<file path="src/rtl/pipelined_adder.sv">
// Pipelined add/subtract unit: a WIDTH-bit carry chain resolved CHUNK bits per stage,
// with a per-stage valid/ready handshake so bubbles collapse under backpressure.
module pipelined_adder #(
    parameter int WIDTH = 32,
    parameter int CHUNK = 8
) (
    input  logic             clk,
    input  logic             rst_n,
    input  logic             in_valid,
    output logic             in_ready,
    input  logic [WIDTH-1:0] x,
    input  logic [WIDTH-1:0] y,
    input  logic             cin,
    input  logic             sub,
    output logic             out_valid,
    input  logic             out_ready,
    output logic [WIDTH-1:0] sum,
    output logic             cout,
    output logic             ovf
);

    localparam int STAGES = WIDTH / CHUNK;

    // Stage registers: operands travel with the beat so later chunks and the
    // final overflow test see the same (preprocessed) values.
    logic [STAGES-1:0] v_q;
    logic [STAGES-1:0] c_q;
    logic [STAGES-1:0] sub_q;
    logic [WIDTH-1:0]  xa_q [STAGES];
    logic [WIDTH-1:0]  yb_q [STAGES];
    logic [WIDTH-1:0]  s_q  [STAGES];

    logic [STAGES-1:0] rdy;
    logic [STAGES-1:0] v_in;
    logic [STAGES-1:0] c_in;
    logic [STAGES-1:0] sub_in;
    logic [STAGES-1:0] c_d;
    logic [WIDTH-1:0]  xa_in [STAGES];
    logic [WIDTH-1:0]  yb_in [STAGES];
    logic [WIDTH-1:0]  s_in  [STAGES];
    logic [WIDTH-1:0]  s_d   [STAGES];

    // A stage may load when it is empty or the stage after it is moving.
    always_comb begin : ready_chain
        logic acc;
        rdy = '0;
        acc = out_ready;
        for (int k = STAGES - 1; k >= 0; k--) begin
            acc    = !v_q[k] || acc;
            rdy[k] = acc;
        end
    end

    always_comb begin : stage_logic
        logic [CHUNK:0] part;
        part = '0;
        v_in   = '0;
        c_in   = '0;
        sub_in = '0;
        c_d    = '0;
        for (int k = 0; k < STAGES; k++) begin
            xa_in[k] = '0;
            yb_in[k] = '0;
            s_in[k]  = '0;
            s_d[k]   = '0;
        end

        // Subtraction is x + ~y + ~cin, so B and the carry-in are inverted at entry.
        v_in[0]   = in_valid;
        xa_in[0]  = x;
        yb_in[0]  = sub ? ~y : y;
        c_in[0]   = sub ^ cin;
        sub_in[0] = sub;

        for (int k = 1; k < STAGES; k++) begin
            v_in[k]   = v_q[k-1];
            xa_in[k]  = xa_q[k-1];
            yb_in[k]  = yb_q[k-1];
            c_in[k]   = c_q[k-1];
            sub_in[k] = sub_q[k-1];
            s_in[k]   = s_q[k-1];
        end

        for (int k = 0; k < STAGES; k++) begin
            part = {1'b0, xa_in[k][k*CHUNK +: CHUNK]}
                 + {1'b0, yb_in[k][k*CHUNK +: CHUNK]}
                 + {{CHUNK{1'b0}}, c_in[k]};
            s_d[k]                   = s_in[k];
            s_d[k][k*CHUNK +: CHUNK] = part[CHUNK-1:0];
            c_d[k]                   = part[CHUNK];
        end
    end

    always_ff @(posedge clk or negedge rst_n) begin
        if (!rst_n) begin
            v_q   <= '0;
            c_q   <= '0;
            sub_q <= '0;
            for (int k = 0; k < STAGES; k++) begin
                xa_q[k] <= '0;
                yb_q[k] <= '0;
                s_q[k]  <= '0;
            end
        end else begin
            for (int k = 0; k < STAGES; k++) begin
                if (rdy[k]) begin
                    v_q[k]   <= v_in[k];
                    c_q[k]   <= c_d[k];
                    sub_q[k] <= sub_in[k];
                    xa_q[k]  <= xa_in[k];
                    yb_q[k]  <= yb_in[k];
                    s_q[k]   <= s_d[k];
                end
            end
        end
    end

    assign in_ready  = rdy[0];
    assign out_valid = v_q[STAGES-1];
    assign sum       = s_q[STAGES-1];
    assign cout      = sub_q[STAGES-1] ? ~c_q[STAGES-1] : c_q[STAGES-1];
    assign ovf       = (xa_q[STAGES-1][WIDTH-1] == yb_q[STAGES-1][WIDTH-1])
                    && (s_q[STAGES-1][WIDTH-1] != xa_q[STAGES-1][WIDTH-1]);

endmodule

</file>
<file path="config.mk">
export PLATFORM = ihp-sg13g2
export DESIGN_NAME = pipelined_adder
export DESIGN_NICKNAME = d
export VERILOG_FILES = /design/src/rtl/pipelined_adder.sv
export SDC_FILE = /design/constraint.sdc
export NUM_CORES = 1
export LEC_CHECK = 0
export BUFFER_PORTS_ARGS = -buffer_cell sg13g2_buf_4
export CELL_PAD_IN_SITES_DETAIL_PLACEMENT = 1
export CELL_PAD_IN_SITES_GLOBAL_PLACEMENT = 2
export CORE_ASPECT_RATIO = 0.9
export CORE_UTILIZATION = 46
export CTS_BUF_LIST = sg13g2_buf_4 sg13g2_buf_8
export DETAILED_ROUTE_END_ITERATION = 10
export PLACE_DENSITY = 0.95
export SLEW_MARGIN = 20
export SYNTH_ARGS = -nofsm -noshare
export SYNTH_HDL_FRONTEND = slang
export SYNTH_SLANG_ARGS = --single-unit
</file>
<file path="constraint.sdc">
create_clock -name clk -period 2.49 [get_ports clk]
set_clock_uncertainty 0.2 [all_clocks]
set_input_delay 0.1245 -clock clk [delete_from_list [all_inputs] [get_ports clk]]
set_output_delay 0.1245 -clock clk [all_outputs]
set_load 0.05 [all_outputs]
</file>
==> results list <==
- Post-synthesis instance area: between 15000 and 20000 um2
- Clock transition time at the flip-flop clock pins of the worst setup and hold paths: 0.03 ns
- Final ANT Viol Nets: 0
- Clock network latency to the later pin of the worst-skew pair: around 0.31 ns
- The number of different library cells used by synthesis comes to 33.
- For this run the aggregate overflow at the end of global routing stands at 0.
- Most common cell after layout, fill and taps aside: sg13g2_dfrbpq_1
- The multi-input combinational cells in the finished layout cover a total of between 6000 and 7000 um2.
- Highest Clock Rate: 459 MHz
- Of the total synthesized cell area, the portion taken by AND, OR, NAND and NOR gates is 0.111.
- The worst pin sits at a relative slew slack of 0.860.
- Storage element area: 9310 um2
- After floorplanning, the core was sized to cover about 36000 um2.
- In the final design database the tool counted ~1200 nets.
- Portion of netlist area occupied by mux cells: 0.124
- For this configuration, the core starts out at a cell density of 0.470.
* Total routing resource utilization after global routing: 0.0804
- DP HPWL: 22000 um
- The hold violation count in the final report is 0.
- The routed design has around 30000 um of wire.
* Setup violations, final: 0
- Number of pins exceeding their max-slew limit in the final report: 0
* Seq cells post-synth: 190
- The number of antenna violations at the first check in global routing came to 0.
- The congestion estimate from routability-driven global placement came to around 0.51.
* Tap Count: 0
* Fillers: approximately 2100
* Worst Path Max Fanout: 8
- Among cell families on the critical path, the largest total delay comes from buffers and inverters.
- Chip height: ~220 um
- The first global-routing pass estimated 48800 um of wire.
- Post-CTS resize count: 0
- The largest individual stage delay along the critical path comes from the cell sg13g2_dlygate4sd3_1.
- Entering global routing, the biggest net connects 17 pins.
- # diodes: 0
- Main combinational cell family by area after synthesis: multiplexers
- WP buf/inv: 6
- Wl on Metal2: between 15000 and 20000 um
- Leakage power of the design: ~1000 nW
- Cell count after synthesis: 840
- DRC viols: 0
* Router iterations before antenna repair: 4
- For the worst setup path, the data required time is roughly 2.5 ns.
- CTS built an H-tree with a depth of 5.
- TritonCTS sink count: 190
- The compound-gate portion of the synthesized area was 0.0856.
- TritonCTS built the clock tree.
- Post-CTS setup-driven buffer insertion count: 0
- Of the total synthesized cell area, the portion taken by XOR and XNOR cells is 0.0762.
- Setup total negative slack: 0 ns
* Pins over their fanout limit: 1
- The number of global-route vias before repair is a little over 7000.
* Violations in the final reports: fanout limit
* Area growth, synth to finish: 21.7%
* Power density normalized to cell area: around 500 nW/um2
- Clock tree synthesis selected as its root buffer the cell sg13g2_buf_8.
* Syn Nets: 910
- Classification of the worst setup path: input port to register
- Reported max-cap violation count: 0
- Of the cells placed in the final design, the portion with a size suffix greater than 1 is 0.153.
* Unrepaired setup endpoints after global routing: false
* Critical Path Sink Type: register
- Delay of the slowest cell on the worst path: 0.36 ns
* Final period demand of the worst path: between 2 and 2.5 ns
* Routed wire length on Metal3: 12600 um
- Outcome: complete, but fails checks
- Maximum buffer depth of the clock tree: 3
* Port bufs: between 100 and 150
* Number of CTS-inserted buffers: 49
- CP Data Arrival Time: 2.15 ns
* Part of the Yosys area used for sequential elements: 0.555
- The worst-case IR drop observed on VDD is 0.00655 V.
* Average cell area after synthesis: roughly 20 um2
- Vias per cell: roughly 6
- Die area: between 50000 and 60000 um2
- The final route contains ~6600 vias.
- Most repeated library cell on the critical path: sg13g2_buf_1
- Leaving out fill and tap cells, the most frequent cells in the layout are sg13g2_dfrbpq_1 (190), sg13g2_mux2_1 (115), sg13g2_buf_4 (106), sg13g2_nand2_1 (89), sg13g2_o21ai_1 (87).
- Before CTS, the worst setup slack after placement is approximately 0.36 ns.
- For this run, the number of Yosys warnings is 1.
- After detailed routing, the average wire length per cell comes to ~28 um.
* Min setup slack post-route: about 0.31 ns
- Placement row count: 47
* Path class of the lowest-slack min-delay path: input port to register
- IO Pins: about 110
- Horizontal die dimension: 236 um
- Tcrit/Tclk final: 0.876
* Worst-margin pin slew: 0.352 ns
* 1st-iter DRT viols: approximately 290
* Setup crit start kind: input port
* Critical path cell sequence: dlygate4sd3_1, buf_4, nor2b_1, and2_1, and2_1, and2_1, buf_1, buf_1, buf_1, buf_1, nand2_1, o21ai_1
- In the detailed route, the total length drawn on Metal4 is roughly 570 um.
-- power breakdown --
| group | switching, W | internal, W |
|---|---|---|
| sequential | 0.000409 | 0.00525 |
| combinational | 0.00118 | 0.00109 |
| clock | 0.000858 | 0.00144 |
| total | 0.00245 | 0.00778 |
-- metal layers --
| layer | global-route usage | share of wire | vias to the layer above |
|---|---|---|---|
| Metal1 | - | - | 3506 |
| Metal2 | 0.203 | 0.57 | 3025 |
| Metal3 | 0.123 | 0.41 | 87 |
| Metal4 | 0.00208 | 0.019 | 0 |
| Metal5 | 0 | 0 | - |
-- final cells by class --
class | instances | area share
Sequential cell | 190 | 0.456
Inverter | 22 | 0.00596
Clock inverter | 2 | 0.000533
Timing Repair Buffer | 249 | 0.154
Multi-Input combinational cell | 569 | 0.327
Clock buffer | 49 | 0.0566
-- cell families after synthesis --
| kind of cell | count (synthesis) |
|---|---|
| simple gates | 220 |
| flops | 190 |
| compound gates | 146 |
| mux | 115 |
| xor+xnor | 88 |
| buf+inv | 81 |
-- metrics by stage --
| stage | total power (W) | instance area, um2 | hold slack (ns) | std cells | utilization |
|---|---|---|---|---|---|
| after floorplan | 0.00712 | 16800 | 0.0213 | 840 | - |
| after global placement | 0.00782 | 18200 | 0.0706 | 969 | 0.512 |
| after detailed placement | 0.00790 | 18200 | 0.0752 | 969 | 0.512 |
| after CTS | 0.0103 | 20400 | 0.0190 | 1081 | 0.573 |
| after global routing | 0.0107 | 20400 | 0.0387 | 1081 | 0.573 |
| final | 0.0102 | 20400 | 0.0251 | 1081 | 0.573 |
-- worst paths after layout --
| check | start | to | slack, ns | depth (start not counted) |
|---|---|---|---|---|
| worst max register to register | v_q[3] | yb_in[84] | 0.33 | 10 |
| max in group asynchronous | rst_n | s_d[16] | 1.06 | 5 |
| worst min register to register | yb_in[90] | yb_in[90] | 0.08 | 2 |
| worst min-delay path | sub | sub_q[0] | 0.03 | 4 |
| min in group asynchronous | rst_n | xa_in[77] | 0.20 | 2 |
| worst max-delay path | out_ready | yb_in[84] | 0.31 | 12 |
-- sequential cells by signal, indices dropped and copies added, names as in the netlist, 4 cells and up --
register and cells:
sum 32, v_q 4, sub_q 4, xa_in 48, c_q 4, yb_in 48, s_d 48
-- worst reg2reg max path, stage by stage (launching register included) --
cell	delay, ns
sg13g2_dfrbpq_1	0.19
sg13g2_nor2b_1	0.24
sg13g2_and2_1	0.24
sg13g2_and2_1	0.18
sg13g2_and2_1	0.12
sg13g2_buf_1	0.17
sg13g2_buf_1	0.20
sg13g2_buf_1	0.15
sg13g2_buf_1	0.19
sg13g2_nand2_1	0.09
sg13g2_o21ai_1	0.05
-- timing repair --
item                                    CTS  global route
hold buffers                             61             0
endpoints found under the hold margin    61             0
endpoints found under the setup margin    0             0
-- synth_stat cells --
cell | count | area share
sg13g2_xor2_1 | 23 | 0.020
sg13g2_nand4_1 | 2 | 0.0013
sg13g2_nor3_1 | 16 | 0.0087
sg13g2_a21o_1 | 8 | 0.0061
sg13g2_inv_1 | 21 | 0.0068
sg13g2_nand2b_1 | 16 | 0.0087
sg13g2_mux2_1 | 115 | 0.12
sg13g2_inv_2 | 1 | 0.00043
sg13g2_nor4_2 | 1 | 0.0013
sg13g2_or2_1 | 8 | 0.0043
sg13g2_or2_2 | 4 | 0.0026
sg13g2_a21oi_1 | 32 | 0.017
sg13g2_xnor2_1 | 65 | 0.056
sg13g2_buf_1 | 41 | 0.018
sg13g2_and3_1 | 2 | 0.0015
sg13g2_nand2_1 | 89 | 0.039
sg13g2_nor4_1 | 9 | 0.0058
sg13g2_buf_8 | 5 | 0.0070
sg13g2_nor2_1 | 36 | 0.016
sg13g2_and4_1 | 4 | 0.0035
sg13g2_a221oi_1 | 13 | 0.011
sg13g2_dfrbpq_1 | 190 | 0.56
sg13g2_buf_4 | 5 | 0.0043
sg13g2_buf_16 | 3 | 0.0081
sg13g2_buf_2 | 5 | 0.0027
sg13g2_or4_1 | 1 | 0.00087
sg13g2_nand3b_1 | 4 | 0.0030
sg13g2_nor2b_1 | 10 | 0.0054
sg13g2_and2_1 | 8 | 0.0043
sg13g2_or3_2 | 2 | 0.0017
sg13g2_a22oi_1 | 6 | 0.0039
sg13g2_o21ai_1 | 87 | 0.047
sg13g2_nand3_1 | 8 | 0.0043
Power figures use the tool's default switching activity.
